<file path="config.mk">
export PLATFORM = ihp-sg13g2
export DESIGN_NAME = sap1_controller_flat
export DESIGN_NICKNAME = d
export VERILOG_FILES = /design/src/rtl/sap1_controller_if.sv /design/src/rtl/sap1_controller.sv /design/src/flat_wrapper.sv
export SDC_FILE = /design/constraint.sdc
export NUM_CORES = 1
export LEC_CHECK = 0
export BUFFER_PORTS_ARGS = -buffer_cell sg13g2_buf_4
export CAP_MARGIN = 15
export CORE_AREA = 22 22 85 88
export CTS_CLUSTER_SIZE = 4
export DETAILED_ROUTE_END_ITERATION = 10
export DIE_AREA = 0 0 107 110
export SYNTH_ARGS = -nofsm -noshare
export SYNTH_HDL_FRONTEND = slang
export SYNTH_SLANG_ARGS = --single-unit
</file>
<file path="constraint.sdc">
create_clock -name Clock -period 1.32 [get_ports Clock]
set_input_delay 0.264 -clock Clock [delete_from_list [all_inputs] [get_ports Clock]]
set_output_delay 0.264 -clock Clock [all_outputs]
set_load 0.005 [all_outputs]
</file>
<file path="src/rtl/sap1_controller_if.sv">
// ============================================================================
// Module   : sap1_controller_if
// Purpose  : Opcode input and control-word outputs of the SAP-1 sequencer.
// Revision : 1.0  initial release
// ============================================================================
`default_nettype none

interface sap1_controller_if;
    logic [3:0] opcode;
    logic       inc_pc;
    logic       enable_pc;
    logic       load_mar;
    logic       enable_ram;
    logic       load_ir;
    logic       enable_ir;
    logic       load_acc;
    logic       enable_acc;
    logic       alu_sub;
    logic       enable_alu;
    logic       load_b;
    logic       load_out;
    logic       halt;
    logic [5:0] t_state;

    // Controller side
    modport master (
        input  opcode,
        output inc_pc, enable_pc, load_mar, enable_ram, load_ir, enable_ir,
        output load_acc, enable_acc, alu_sub, enable_alu, load_b, load_out,
        output halt, t_state
    );

    // Datapath side
    modport slave (
        output opcode,
        input  inc_pc, enable_pc, load_mar, enable_ram, load_ir, enable_ir,
        input  load_acc, enable_acc, alu_sub, enable_alu, load_b, load_out,
        input  halt, t_state
    );
endinterface

`default_nettype wire

</file>
<file path="src/rtl/sap1_controller.sv">
// ============================================================================
// Module   : sap1_controller
// Purpose  : Six T-state ring sequencer with combinational control decode.
// Revision : 1.0  initial release
// ============================================================================
`default_nettype none

module sap1_controller #(
    parameter logic [3:0] OP_LDA = 4'b0000,
    parameter logic [3:0] OP_ADD = 4'b0001,
    parameter logic [3:0] OP_SUB = 4'b0010,
    parameter logic [3:0] OP_OUT = 4'b1110,
    parameter logic [3:0] OP_HLT = 4'b1111
) (
    input  wire logic          Clock,
    input  wire logic          Reset,
    sap1_controller_if.master  bus
);

    typedef enum logic [5:0] {
        T1 = 6'b000001,
        T2 = 6'b000010,
        T3 = 6'b000100,
        T4 = 6'b001000,
        T5 = 6'b010000,
        T6 = 6'b100000
    } t_state_e;

    t_state_e r_state;
    logic     r_halted;

    // A halted controller parks in T4 and ignores the opcode until reset.
    always_ff @(posedge Clock or posedge Reset) begin
        if (Reset) begin
            r_state  <= T1;
            r_halted <= 1'b0;
        end else if (!r_halted) begin
            case (r_state)
                T1:      r_state <= T2;
                T2:      r_state <= T3;
                T3:      r_state <= T4;
                T4: begin
                    if (bus.opcode == OP_HLT)
                        r_halted <= 1'b1;
                    else
                        r_state  <= T5;
                end
                T5:      r_state <= T6;
                T6:      r_state <= T1;
                default: r_state <= T1;
            endcase
        end
    end

    logic w_is_lda;
    logic w_is_add;
    logic w_is_sub;
    logic w_is_out;

    assign w_is_lda = (bus.opcode == OP_LDA);
    assign w_is_add = (bus.opcode == OP_ADD);
    assign w_is_sub = (bus.opcode == OP_SUB);
    assign w_is_out = (bus.opcode == OP_OUT);

    logic w_inc_pc;
    logic w_enable_pc;
    logic w_load_mar;
    logic w_enable_ram;
    logic w_load_ir;
    logic w_enable_ir;
    logic w_load_acc;
    logic w_enable_acc;
    logic w_alu_sub;
    logic w_enable_alu;
    logic w_load_b;
    logic w_load_out;

    // Opcode is only consulted in T4-T6; reset gates every strobe low at once.
    always_comb begin
        w_inc_pc     = 1'b0;
        w_enable_pc  = 1'b0;
        w_load_mar   = 1'b0;
        w_enable_ram = 1'b0;
        w_load_ir    = 1'b0;
        w_enable_ir  = 1'b0;
        w_load_acc   = 1'b0;
        w_enable_acc = 1'b0;
        w_alu_sub    = 1'b0;
        w_enable_alu = 1'b0;
        w_load_b     = 1'b0;
        w_load_out   = 1'b0;
        if (!Reset && !r_halted) begin
            case (r_state)
                T1: begin
                    w_enable_pc = 1'b1;
                    w_load_mar  = 1'b1;
                end
                T2: begin
                    w_inc_pc = 1'b1;
                end
                T3: begin
                    w_enable_ram = 1'b1;
                    w_load_ir    = 1'b1;
                end
                T4: begin
                    if (w_is_lda || w_is_add || w_is_sub) begin
                        w_enable_ir = 1'b1;
                        w_load_mar  = 1'b1;
                    end else if (w_is_out) begin
                        w_enable_acc = 1'b1;
                        w_load_out   = 1'b1;
                    end
                end
                T5: begin
                    if (w_is_lda) begin
                        w_enable_ram = 1'b1;
                        w_load_acc   = 1'b1;
                    end else if (w_is_add || w_is_sub) begin
                        w_enable_ram = 1'b1;
                        w_load_b     = 1'b1;
                    end
                end
                T6: begin
                    if (w_is_add || w_is_sub) begin
                        w_enable_alu = 1'b1;
                        w_alu_sub    = w_is_sub;
                        w_load_acc   = 1'b1;
                    end
                end
                default: begin
                    w_inc_pc = 1'b0;
                end
            endcase
        end
    end

    assign bus.inc_pc     = w_inc_pc;
    assign bus.enable_pc  = w_enable_pc;
    assign bus.load_mar   = w_load_mar;
    assign bus.enable_ram = w_enable_ram;
    assign bus.load_ir    = w_load_ir;
    assign bus.enable_ir  = w_enable_ir;
    assign bus.load_acc   = w_load_acc;
    assign bus.enable_acc = w_enable_acc;
    assign bus.alu_sub    = w_alu_sub;
    assign bus.enable_alu = w_enable_alu;
    assign bus.load_b     = w_load_b;
    assign bus.load_out   = w_load_out;
    assign bus.halt       = r_halted & ~Reset;
    assign bus.t_state    = r_state;

endmodule

`default_nettype wire
</file>
<file path="src/flat_wrapper.sv">
// flat-port wrapper written by rule: the top's interface ports become plain ports
module sap1_controller_flat 
#(
    parameter logic [3:0] OP_LDA = 4'b0000,
    parameter logic [3:0] OP_ADD = 4'b0001,
    parameter logic [3:0] OP_SUB = 4'b0010,
    parameter logic [3:0] OP_OUT = 4'b1110,
    parameter logic [3:0] OP_HLT = 4'b1111
)
  (Clock, Reset, bus_opcode, bus_inc_pc, bus_enable_pc, bus_load_mar, bus_enable_ram, bus_load_ir, bus_enable_ir, bus_load_acc, bus_enable_acc, bus_alu_sub, bus_enable_alu, bus_load_b, bus_load_out, bus_halt, bus_t_state);
  sap1_controller_if bus_i ();
  input  wire logic Clock;
  input  wire logic Reset;
  input wire logic [$bits(bus_i.opcode)-1:0] bus_opcode;
  output wire logic [$bits(bus_i.inc_pc)-1:0] bus_inc_pc;
  output wire logic [$bits(bus_i.enable_pc)-1:0] bus_enable_pc;
  output wire logic [$bits(bus_i.load_mar)-1:0] bus_load_mar;
  output wire logic [$bits(bus_i.enable_ram)-1:0] bus_enable_ram;
  output wire logic [$bits(bus_i.load_ir)-1:0] bus_load_ir;
  output wire logic [$bits(bus_i.enable_ir)-1:0] bus_enable_ir;
  output wire logic [$bits(bus_i.load_acc)-1:0] bus_load_acc;
  output wire logic [$bits(bus_i.enable_acc)-1:0] bus_enable_acc;
  output wire logic [$bits(bus_i.alu_sub)-1:0] bus_alu_sub;
  output wire logic [$bits(bus_i.enable_alu)-1:0] bus_enable_alu;
  output wire logic [$bits(bus_i.load_b)-1:0] bus_load_b;
  output wire logic [$bits(bus_i.load_out)-1:0] bus_load_out;
  output wire logic [$bits(bus_i.halt)-1:0] bus_halt;
  output wire logic [$bits(bus_i.t_state)-1:0] bus_t_state;
  assign bus_i.opcode = bus_opcode;
  assign bus_inc_pc = bus_i.inc_pc;
  assign bus_enable_pc = bus_i.enable_pc;
  assign bus_load_mar = bus_i.load_mar;
  assign bus_enable_ram = bus_i.enable_ram;
  assign bus_load_ir = bus_i.load_ir;
  assign bus_enable_ir = bus_i.enable_ir;
  assign bus_load_acc = bus_i.load_acc;
  assign bus_enable_acc = bus_i.enable_acc;
  assign bus_alu_sub = bus_i.alu_sub;
  assign bus_enable_alu = bus_i.enable_alu;
  assign bus_load_b = bus_i.load_b;
  assign bus_load_out = bus_i.load_out;
  assign bus_halt = bus_i.halt;
  assign bus_t_state = bus_i.t_state;
  sap1_controller #(.OP_LDA(OP_LDA), .OP_ADD(OP_ADD), .OP_SUB(OP_SUB), .OP_OUT(OP_OUT), .OP_HLT(OP_HLT)) u_core (.Clock(Clock), .Reset(Reset), .bus(bus_i));
endmodule
</file>
==> summary.txt, run 1 <==
Setup path
  • CP top delay family: simple AND/OR/NAND/NOR gates
  • FF-to-FF Start: u_core.bus.t_state[1]
  • Worst setup endpoint: bus_enable_ram
  • Max incr delay on CP: 0.19 ns
  • Reg-to-reg slack, setup: 0.15 ns
  • WP data required: 1.06 ns
  • CP Cell Sequence: nand2b_2 -> nor3_2 -> buf_2 -> nand4_1 -> nand2b_1 -> buf_4
  • Worst path slowest cell: dfrbpq_1
  • Startpoint type of the worst setup path: flop
  • R2r endpoint: u_core.bus.t_state[3]
  • CP arrival: 0.98 ns
  • Buf/Inv on CP: 2
  • Worst R2R Path Depth: 6
  • Worst setup path class: flop to primary output
  • Crit path capture type: primary output
  • Crit path from: u_core.bus.t_state[1]
  • Critical-path maximum fanout: 5
  • Levels on crit path: 6

Run
  • Max cap viols: 0

Clock network
  • Root Buffer Master: buf_2
  • Longest Clk Path Bufs: 2
  • TritonCTS clock tree: built
  • TritonCTS buffer count: 3
  • Clock Sinks: 7
  • CTS H-Tree Depth: 1
  • # hold bufs at CTS: 0
  • Register clock-pin slew on the reported worst setup and hold paths: 0.04 ns
  • Clk Latency, worst-skew pair: 0.15 ns

Cells and area
  • Syn-to-layout area delta: 48.83%
  • Fill count: 287
  • Final Util: 0.3709
  • Most frequent cells in the layout: buf_4 (24), nand2_1 (11), nor2_1 (9), buf_1 (8), inv_1 (6)
  • Leading cell type in the layout, fill and taps excluded: buf_4
  • Antenna Cells: 0
  • Nets: 119
  • Fraction of layout cells with a size suffix above 1: 0.4107

STA
  • Final hold vios: 0
  • Final setup fails: 0
  • Max-fanout violation count: 0
  • Final period utilization: 0.9431
  • Fmax: 803.3 MHz
  • Slew Limit Fails: 0
  • RSZ-0062 raised after global routing: true
  • Clock Skew: 0.002004 ns
  • Worst Tran Pin Value: 0.1924 ns
  • Worst slew margin: 0.9233
  • Final min period: 1.245 ns

GRT
  • Pin count of the biggest net entering global routing: 9
  • Number of global-route vias before repair: 612
  • Gr ovfl total: 0
  • Total Routing Usage GR: 0.03163
  • Initial antenna violation count: 0
  • First-pass GRT wire length: 3981 um

Routing
  • Routed Metal2 length: 1437 um
  • Pre-antenna DRT Iters: 4
  • DR iter-0 viols: 43
  • Routed WL: 2595 um
  • Max Used Layer: Metal4
  • Via count: 632
  • Metal4 routed wirelength: 25 um
  • WL/cell: 23.17 um
  • Antenna-violating nets left: 0
  • Wire length on Metal3: 1133 um
  • DRC: 0
  • Routed vias/inst: 5.643

Yosys
  • Simple logic cell fraction of the synthesized area: 0.4721
  • Register area share after synthesis: 0.3406
  • Unique masters post-synth: 26
  • Mux cell area share after synthesis: 0.03604
  • Yosys reg bits: 7
  • Syn Nets: 82
  • Largest family of logic cells by synthesized area: simple AND/OR/NAND/NOR gates
  • Avg Cell Area, Syn: 13.25 um^2
  • Ys Warns: 1
  • Compound-cell area share of the yosys netlist: 0.06483
  • Syn Inst Count: 76
  • Post-Syn Area: 1007 um^2
  • Post-synthesis xor/xnor area fraction: 0.02883

Worst hold path
  • Hold WC Path Type: flop to flop
  • Worst hold start: u_core.bus.t_state[0]

Floorplanning
  • Num rows: 17
  • N_taps: 0
  • Core box area: 4041 um^2
  • I/O pins: 25
  • Die area: 11770 um^2
  • Initial Util: 0.2492
  • Chip height: 110 um
  • Die extent in x: 107 um

Power
  • Leakage Power: 164.8 nW
  • VDD IR max: 3.293 mV
  • Power Density: 636.4 nW/um^2
  • Power Total: 0.9538 mW

Run status
  • Outcome: complete, no violations

Place
  • Input/output buffers: 24
  • HPWL Detailed: 2184 um
  • GP Congestion: 0.4878
## routing by layer
metal	vias to the layer above	global-route usage
Metal1	334	-
Metal4	0	0
Metal2	292	0.07925
Metal3	6	0.05032
Metal5	-	0
## synth_stat cells
| library cell | instances | share of area |
|---|---|---|
| nand2_1 | 11 | 0.079 |
| nor2_1 | 10 | 0.072 |
| dfrbpq_1 | 7 | 0.34 |
| nor3_1 | 6 | 0.054 |
| inv_1 | 5 | 0.027 |
| nand2b_1 | 4 | 0.036 |
| nor4_1 | 4 | 0.043 |
| o21ai_1 | 4 | 0.036 |
| a21oi_1 | 2 | 0.018 |
| mux2_1 | 2 | 0.036 |
| nand4_1 | 2 | 0.022 |
| nor2b_1 | 2 | 0.018 |
| or2_1 | 2 | 0.018 |
| or2_2 | 2 | 0.022 |
| or3_2 | 2 | 0.029 |
| a22oi_1 | 1 | 0.011 |
| and2_1 | 1 | 0.0090 |
| buf_1 | 1 | 0.0072 |
| buf_8 | 1 | 0.023 |
| nand2b_2 | 1 | 0.014 |
| nand3_1 | 1 | 0.0090 |
| nand3b_1 | 1 | 0.013 |
| nor4_2 | 1 | 0.022 |
| or3_1 | 1 | 0.013 |
| xnor2_1 | 1 | 0.014 |
| xor2_1 | 1 | 0.014 |
## cell type report
cell class / instances / area (um^2) / area share
timing repair buffer: 34 / 424.6 / 0.2833
sequential: 7 / 350.2 / 0.2337
clock inverter: 1 / 5.443 / 0.003632
multi-input combinational: 62 / 664.1 / 0.4431
inverter: 5 / 27.22 / 0.01816
clock buffer: 3 / 27.22 / 0.01816
## registers in the layout, summed over array words and instances (netlist names)
register / flops
u_core.r_halted: 1
u_core.bus.t_state: 6
## per-stage QoR
step | worst slack, ns | setup TNS, ns | cell area, um^2 | hold WS, ns | instances
3_3_place_gp | 0.06791 | 0 | 1375 | 0.3381 | 105
5_1_grt | -0.03387 | -0.03387 | 1499 | 0.3474 | 112
3_5_place_dp | 0.05278 | 0 | 1375 | 0.3524 | 105
6_report | 0.07507 | 0 | 1499 | 0.3353 | 112
2_1_floorplan | 0.2491 | 0 | 1007 | 0.3079 | 76
4_1_cts | -0.001717 | -0.001717 | 1444 | 0.3461 | 111
## what timing repair did
action / 4_1_cts / 5_1_grt
setup buffers: 2 / 1
pin swaps: 0 / 1
gates cloned: 0 / 0
resized for setup: 4 / 9
endpoints found under the setup margin: 6 / 10
## tightest hold or removal path: cells and delay by family, from the launching register on
kind	cells	cell delay, ns
flops	1	0.21
compound gates	2	0.09
## worst min path at each step
stage / end / cells past startpoint
after floorplan: u_core.bus.t_state[0] / 2
final: u_core.bus.t_state[0] / 2
after global placement: u_core.bus.t_state[0] / 2
after global routing: u_core.bus.t_state[0] / 2
after CTS: u_core.bus.t_state[2] / 2
after detailed placement: u_core.bus.t_state[0] / 2
## cells by family (layout without fill, tap and decap cells)
logic type             after synthesis  after routing
AO/OA/AOI/OAI                        7              7
flip-flops                           7              7
XOR/XNOR                             2              2
AND/OR/NAND/NOR                     51             51
multiplexers                         2              2
buffers and inverters                7             43
## power by group
| group | switching [mW] | internal (mW) |
|---|---|---|
| sequential | 0.0474 | 0.374 |
| clock | 0.0457 | 0.0470 |
| combinational | 0.198 | 0.241 |
Note: power is estimated with default switching activity, not from simulation.
==> run 2: changes to the inputs <==
--- a/config.mk
+++ b/config.mk
@@ -5,6 +5,7 @@
 export SDC_FILE = /design/constraint.sdc
 export NUM_CORES = 1
 export LEC_CHECK = 0
+export ABC_AREA = 1
 export BUFFER_PORTS_ARGS = -buffer_cell sg13g2_buf_4
 export CAP_MARGIN = 15
 export CORE_AREA = 22 22 85 88
==> run 2 against run 1 <==
Effect of this change: sequential share of layout area rose by 1.6 points; wire length decreased by 6.3%; register-to-register slack improved by 0.09 ns; non-clock buffer count down 9; critical path type unchanged; largest cell class unchanged.
==> summary.txt, run 2 <==
Run status
  • Outcome: complete, no violations

STA
  • Final min period: 1.219 ns (-0.02566 ns)
  • Worst slew margin: 0.9167 (-0.006622)
  • Worst Tran Pin Value: 0.2090 ns (+0.01660 ns)
  • Max-fanout violation count: 0 (unchanged)
  • Clock Skew: 0.001510 ns (-0.0004938 ns)
  • Fmax: 820.2 MHz (+2.1%)
  • Final hold vios: 0 (unchanged)
  • Final hold slack: 0.3281 ns (-0.007124 ns)
  • Slew Limit Fails: 0 (unchanged)
  • Final period utilization: 0.9237 (-0.01944)
  • Final setup fails: 0 (unchanged)

Setup path
  • CP arrival: 0.96 ns (-0.02 ns)
  • Startpoint type of the worst setup path: flop
  • Worst setup path class: flop to primary output
  • Critical-path maximum fanout: 4 (-1)
  • WP data required: 1.06 ns (about the same)
  • Crit path capture type: primary output

GRT
  • Gr ovfl total: 0 (unchanged)
  • Number of global-route vias before repair: 626 (+2.3%)
  • First-pass GRT wire length: 3830 um (-3.8%)
  • Initial antenna violation count: 0 (unchanged)
  • Total Routing Usage GR: 0.03064 (-0.0009884)
  • Pin count of the biggest net entering global routing: 8 (-1)

Cells and area
  • Area of the multi-input gates: 571.5 um^2 (-14%)
  • Largest register FFs: 6 (unchanged)
  • Nets: 121 (+1.7%)
  • Fraction of layout cells with a size suffix above 1: 0.4035 (-0.007206)
  • Leading cell type in the layout, fill and taps excluded: buf_4
  • Antenna Cells: 0 (unchanged)
  • Most frequent cells in the layout: buf_4 (24), nand2_1 (18), inv_1 (12), nor2_1 (11), nand3_1 (8)
  • Syn-to-layout area delta: 44.63%
  • Register Area: 348.4 um^2 (-0.52%)
  • Fill count: 289 (+0.70%)

Clock network
  • Register clock-pin slew on the reported worst setup and hold paths: 0.04 ns (about the same)
  • TritonCTS clock tree: built
  • Clk Latency, worst-skew pair: 0.15 ns (about the same)
  • TritonCTS buffer count: 3 (unchanged)
  • Longest Clk Path Bufs: 2 (unchanged)
  • Clock Sinks: 7 (unchanged)
  • CTS H-Tree Depth: 1 (unchanged)
  • Root Buffer Master: buf_2

Power
  • VDD IR max: 1.832 mV (-44%)
  • Leakage Power: 170.0 nW (+3.1%)
  • Power Total: 0.3947 mW (-59%)
  • Power Density: 283.3 nW/um^2 (-55%)

Routing
  • DR iter-0 viols: 51 (+19%)
  • Routed vias/inst: 5.316 (-5.8%)
  • Antenna-violating nets left: 0 (unchanged)
  • Via count: 606 (-4.1%)
  • Routed WL: 2431 um (-6.3%)
  • Pre-antenna DRT Iters: 4 (unchanged)
  • DRC: 0 (unchanged)
  • WL/cell: 21.32 um (-8.0%)

Yosys
  • Predominant post-synthesis flop cell: dfrbpq_1
  • Syn Nets: 92 (+12%)
  • Top post-synthesis cells by count: nand2_1 (20), nor2_1 (14), inv_1 (13)
  • Avg Cell Area, Syn: 11.20 um^2 (-15%)
  • Register area share after synthesis: 0.3559 (+0.01538)
  • Most area-consuming cells after synthesis: dfrbpq_1 (36%), nand2_1 (15%), nor2_1 (11%), nand3_1 (7.5%), inv_1 (7.3%)
  • Post-synth top area cell: dfrbpq_1
  • Ys Warns: 1 (unchanged)
  • Syn Inst Count: 86 (+13%)
  • Yosys reg bits: 7 (unchanged)
  • Unique masters post-synth: 15 (-42%)
  • Post-Syn Area: 963.4 um^2 (-4.3%)
  • Share of the synthesized area in the top cell type: 0.3559 (+0.01538)
  • Most common cell in the synthesized netlist: nand2_1

Worst hold path
  • Hold WC Path Type: flop to flop

Floorplanning
  • Die extent in x: 107 um (unchanged)
  • I/O pins: 25 (unchanged)
  • Chip height: 110 um (unchanged)
  • Die area: 11770 um^2 (unchanged)
  • Initial Util: 0.2384 (-0.01078)
  • N_taps: 0 (unchanged)
  • Num rows: 17 (unchanged)
  • Core box area: 4041 um^2 (unchanged)

Run
  • Max cap viols: 0 (unchanged)

Place
  • HPWL Detailed: 2057 um (-5.8%)
  • Input/output buffers: 24 (unchanged)
  • GP Congestion: 0.4826 (-1.1%)
==> run 2: changes by cell type in the layout (fill, tap and decap cells not counted), moves of 3 or more <==
cell     previous run  this run
nor2_2              1         6
inv_1               6        12
o21ai_1             4         1
nor4_2              4         0
nand2_1            11        18
nand2_2             0         4
buf_1               8         1
nand3_1             1         8
==> run 2: layout make-up <==
| type | instances | area share |
|---|---|---|
| clock inverter | 1 | 0.003906 |
| clock buffer | 3 | 0.01953 |
| sequential | 7 | 0.2500 |
| inverter | 14 | 0.06120 |
| timing repair buffer | 25 | 0.2552 |
| multi-input combinational | 64 | 0.4102 |
==> run 2: metal layers <==
metal | vias up | GRT usage | routed length [um]
Metal4 | 0 | 0 | 52
Metal1 | 326 | - | -
Metal5 | - | 0 | 0
Metal2 | 268 | 0.07516 | 1149
Metal3 | 12 | 0.05000 | 1229
==> run 2: logic make-up (layout without fill, tap and decap cells) <==
logic type	count (synthesis)	after routing	synth area share
AOI/OAI and AO/OA	4	4	0.03766
buffers and inverters	15	43	0.09228
DFF	7	7	0.3559
and+or+nand+nor	60	60	0.5141
==> run 2: path summary, 6_finish.rpt <==
check                                            from                    end  slack [ns]  cells past startpoint
worst max-delay path            u_core.bus.t_state[0]           bus_load_mar        0.10                      7
worst min-delay path            u_core.bus.t_state[0]  u_core.bus.t_state[0]        0.33                      2
worst max register to register  u_core.bus.t_state[0]  u_core.bus.t_state[0]        0.24                      8
worst min register to register  u_core.bus.t_state[0]  u_core.bus.t_state[0]        0.33                      2
max in group asynchronous                       Reset  u_core.bus.t_state[5]        0.80                      2
min in group asynchronous                       Reset  u_core.bus.t_state[1]        0.49                      2
==> run 2: stage by stage <==
step / TNS [ns] / setup slack [ns] / cells / cell area, um^2 / utilization
2_1_floorplan: 0 / 0.3333 / 86 / 963.4 / -
4_1_cts: 0 / 0.002083 / 113 / 1344 / 0.3327
6_report: 0 / 0.1007 / 114 / 1393 / 0.3449
3_5_place_dp: 0 / 0.08018 / 109 / 1305 / 0.3229
5_1_grt: -0.006563 / -0.006563 / 114 / 1393 / 0.3449
3_3_place_gp: 0 / 0.09841 / 109 / 1305 / 0.3229
==> run 2: critical path: stages (launching register included) <==
cell and delay, ns:
dfrbpq_2 0.21, inv_4 0.03, nor2_2 0.07, nand2_2 0.08, nor2_2 0.12, inv_2 0.06
o21ai_1 0.11, buf_4 0.12
==> run 2: what timing repair did <==
item / in CTS / in global routing
gates resized for setup: 1 / 12
setup endpoints to repair: 2 / 9
pin swaps: 0 / 4
hold buffers: 0 / 0
setup buffers: 0 / 1
==> run 2: report_power, final <==
group | switching, mW | total [mW] | internal [mW]
Clock | 0.0494 | 0.0967 | 0.0471
Sequential | 0 | 0.277 | 0.277
Combinational | 0.0101 | 0.0207 | 0.0106
==> run 3: changes to the inputs <==
--- a/config.mk
+++ b/config.mk
@@ -8,10 +8,11 @@
 export ABC_AREA = 1
 export BUFFER_PORTS_ARGS = -buffer_cell sg13g2_buf_4
 export CAP_MARGIN = 15
-export CORE_AREA = 22 22 85 88
+export CORE_AREA = 18 18 81 84
 export CTS_CLUSTER_SIZE = 4
 export DETAILED_ROUTE_END_ITERATION = 10
-export DIE_AREA = 0 0 107 110
+export DIE_AREA = 0 0 99 102
+export PLACE_DENSITY = 0.49
 export SYNTH_ARGS = -nofsm -noshare
 export SYNTH_HDL_FRONTEND = slang
 export SYNTH_SLANG_ARGS = --single-unit
==> run 3 against run 2 <==
Effect of this change: critical path depth fell by 1; final cell count up 1.8%; first-iteration DRC count is 27% lower; fmax grew 0.36%; non-clock buffer count is 2 higher; count of clock-buffer cells in the layout stayed put; wire length increased by 0.58%; die area shrank 14%; critical endpoint unchanged; highest routed layer unchanged.
==> summary.txt, run 3 (synthesized netlist as in run 2, its figures left out) <==
Run status
  • Outcome: complete, no violations

STA
  • Slew Limit Fails: 0 (unchanged)
  • Max-fanout violation count: 0 (unchanged)
  • Clock Skew: 0.005750 ns (+0.004240 ns)
  • Final min period: 1.215 ns (-0.004315 ns)
  • Final period utilization: 0.9204 (-0.003269)
  • Final hold slack: 0.3249 ns (-0.003277 ns)
  • Worst Tran Pin Value: 0.2161 ns (+0.007135 ns)
  • Final hold vios: 0 (unchanged)
  • Final setup fails: 0 (unchanged)
  • Worst slew margin: 0.9138 (-0.002845)
  • Fmax: 823.1 MHz (+0.36%)

Routing
  • DRC: 0 (unchanged)
  • Pre-antenna DRT Iters: 4 (unchanged)
  • WL/cell: 21.08 um (-1.2%)
  • DR iter-0 viols: 37 (-27%)
  • Routed vias/inst: 5.267 (-0.91%)
  • Antenna-violating nets left: 0 (unchanged)
  • Routed WL: 2445 um (+0.58%)
  • Via count: 611 (+0.83%)

Clock network
  • Root Buffer Master: buf_2
  • TritonCTS clock tree: built
  • CTS H-Tree Depth: 1 (unchanged)
  • Longest Clk Path Bufs: 2 (unchanged)
  • TritonCTS buffer count: 3 (unchanged)
  • Clock Sinks: 7 (unchanged)
  • Clk Latency, worst-skew pair: 0.15 ns (about the same)
  • # hold bufs at CTS: 0 (unchanged)
  • Register clock-pin slew on the reported worst setup and hold paths: 0.05 ns (about the same)

Worst hold path
  • Hold WC Path Type: flop to flop

Floorplanning
  • I/O pins: 25 (unchanged)
  • Initial Util: 0.2403 (+0.001834)
  • Chip height: 102 um (-7.3%)
  • N_taps: 0 (unchanged)
  • Core box area: 4010 um^2 (-0.76%)
  • Num rows: 17 (unchanged)
  • Die area: 10100 um^2 (-14%)
  • Die extent in x: 99 um (-7.5%)

Setup path
  • Critical-path maximum fanout: 5 (+1)
  • WP data required: 1.06 ns (about the same)
  • Worst setup path class: flop to primary output
  • CP arrival: 0.95 ns (about the same)
  • Crit path capture type: primary output
  • Startpoint type of the worst setup path: flop

Place
  • GP Congestion: 0.4764 (-1.3%)
  • Input/output buffers: 24 (unchanged)
  • HPWL Detailed: 2031 um (-1.2%)

Power
  • Clk pwr share: 0.247 (+0.002)
  • P_sw: 0.06160 mW (+3.5%)
  • Flop pwr share: 0.699 (-0.004)
  • Switching fraction of total power: 0.1553 (+0.004473)
  • Leakage Power: 166.7 nW (-1.9%)
  • Comb pwr share: 0.054 (about the same)
  • VDD IR max: 1.661 mV (-9.4%)
  • Int Pwr: 0.3349 mW (about the same)
  • Power Total: 0.3967 mW (+0.50%)
  • Power Density: 281.7 nW/um^2 (-0.53%)

GRT
  • Number of global-route vias before repair: 618 (-1.3%)
  • Total Routing Usage GR: 0.03577 (+0.005133)
  • First-pass GRT wire length: 3830 um (unchanged)
  • Pin count of the biggest net entering global routing: 8 (unchanged)
  • Gr ovfl total: 0 (unchanged)
  • Initial antenna violation count: 0 (unchanged)

Cells and area
  • Most frequent cells in the layout: buf_4 (24), nand2_1 (18), inv_1 (12), nor2_1 (11), nand3_1 (8)
  • Antenna Cells: 0 (unchanged)
  • Leading cell type in the layout, fill and taps excluded: buf_4
  • Fraction of layout cells with a size suffix above 1: 0.3966 (-0.006957)
  • Nets: 123 (+1.7%)
  • Largest register FFs: 6 (unchanged)
  • Syn-to-layout area delta: 46.14%

Run
  • Max cap viols: 0 (unchanged)
-- run 3: cell types whose count changed in the layout (fill, tap and decap cells not counted), sizes merged --
cell | before | now
buf | 28 | 30
-- run 3: metal layers --
metal	vias to the layer above	wire (um)	track usage
Metal5	-	0	0
Metal4	0	51	0
Metal3	13	1158	0.05686
Metal2	267	1234	0.08933
Metal1	331	-	-
-- run 3: timing repair --
| item | 4_1_cts | 5_1_grt |
|---|---|---|
| setup buffers | 0 | 2 |
| pin swaps | 0 | 4 |
| setup endpoints to repair | 3 | 10 |
| resized for setup | 3 | 10 |
-- run 3: power groups by stage --
stage	Sequential, mW	Clock, mW	Combinational (mW)
2_1_floorplan	0.281	0	0.00721
3_3_place_gp	0.281	0	0.0204
3_5_place_dp	0.281	0	0.0206
4_1_cts	0.276	0.102	0.0212
5_1_grt	0.276	0.114	0.0237
6_report	0.277	0.0980	0.0215
-- run 3: final timing paths --
check	startpoint	to	slack, ns	cells after the start
max reg2reg	u_core.bus.t_state[0]	u_core.bus.t_state[0]	0.16	9
min	u_core.bus.t_state[2]	u_core.bus.t_state[2]	0.32	2
max in group asynchronous	Reset	u_core.bus.t_state[5]	0.80	2
max	u_core.bus.t_state[3]	bus_load_mar	0.11	6
min reg2reg	u_core.bus.t_state[2]	u_core.bus.t_state[2]	0.32	2
min in group asynchronous	Reset	u_core.bus.t_state[2]	0.49	2
-- run 3: worst max-delay path: stages (launching register included) --
cell	delay [ns]
dfrbpq_1	0.22
nor2_2	0.10
nand2_2	0.09
nor2_1	0.12
nand2_1	0.10
o21ai_1	0.06
buf_4	0.11
-- run 3: per-stage QoR --
| step | cell area, um^2 | utilization | cells | TNS (ns) | setup WS (ns) |
|---|---|---|---|---|---|
| floorplan | 963.4 | - | 86 | 0 | 0.3333 |
| global placement | 1312 | 0.3271 | 110 | 0 | 0.09136 |
| detailed placement | 1312 | 0.3271 | 110 | 0 | 0.06006 |
| CTS | 1361 | 0.3394 | 114 | 0 | 0.0002379 |
| global route | 1408 | 0.3511 | 116 | -0.00005862 | -0.00005862 |
| finish | 1408 | 0.3511 | 116 | 0 | 0.1051 |
-- run 3: cell type report --
class,count,area (um^2)
multi-input combinational,64,571.5
clock inverter,1,5.443
sequential,7,348.4
timing repair buffer,27,370.1
inverter,14,85.28
fill,291,2602
clock buffer,3,27.22
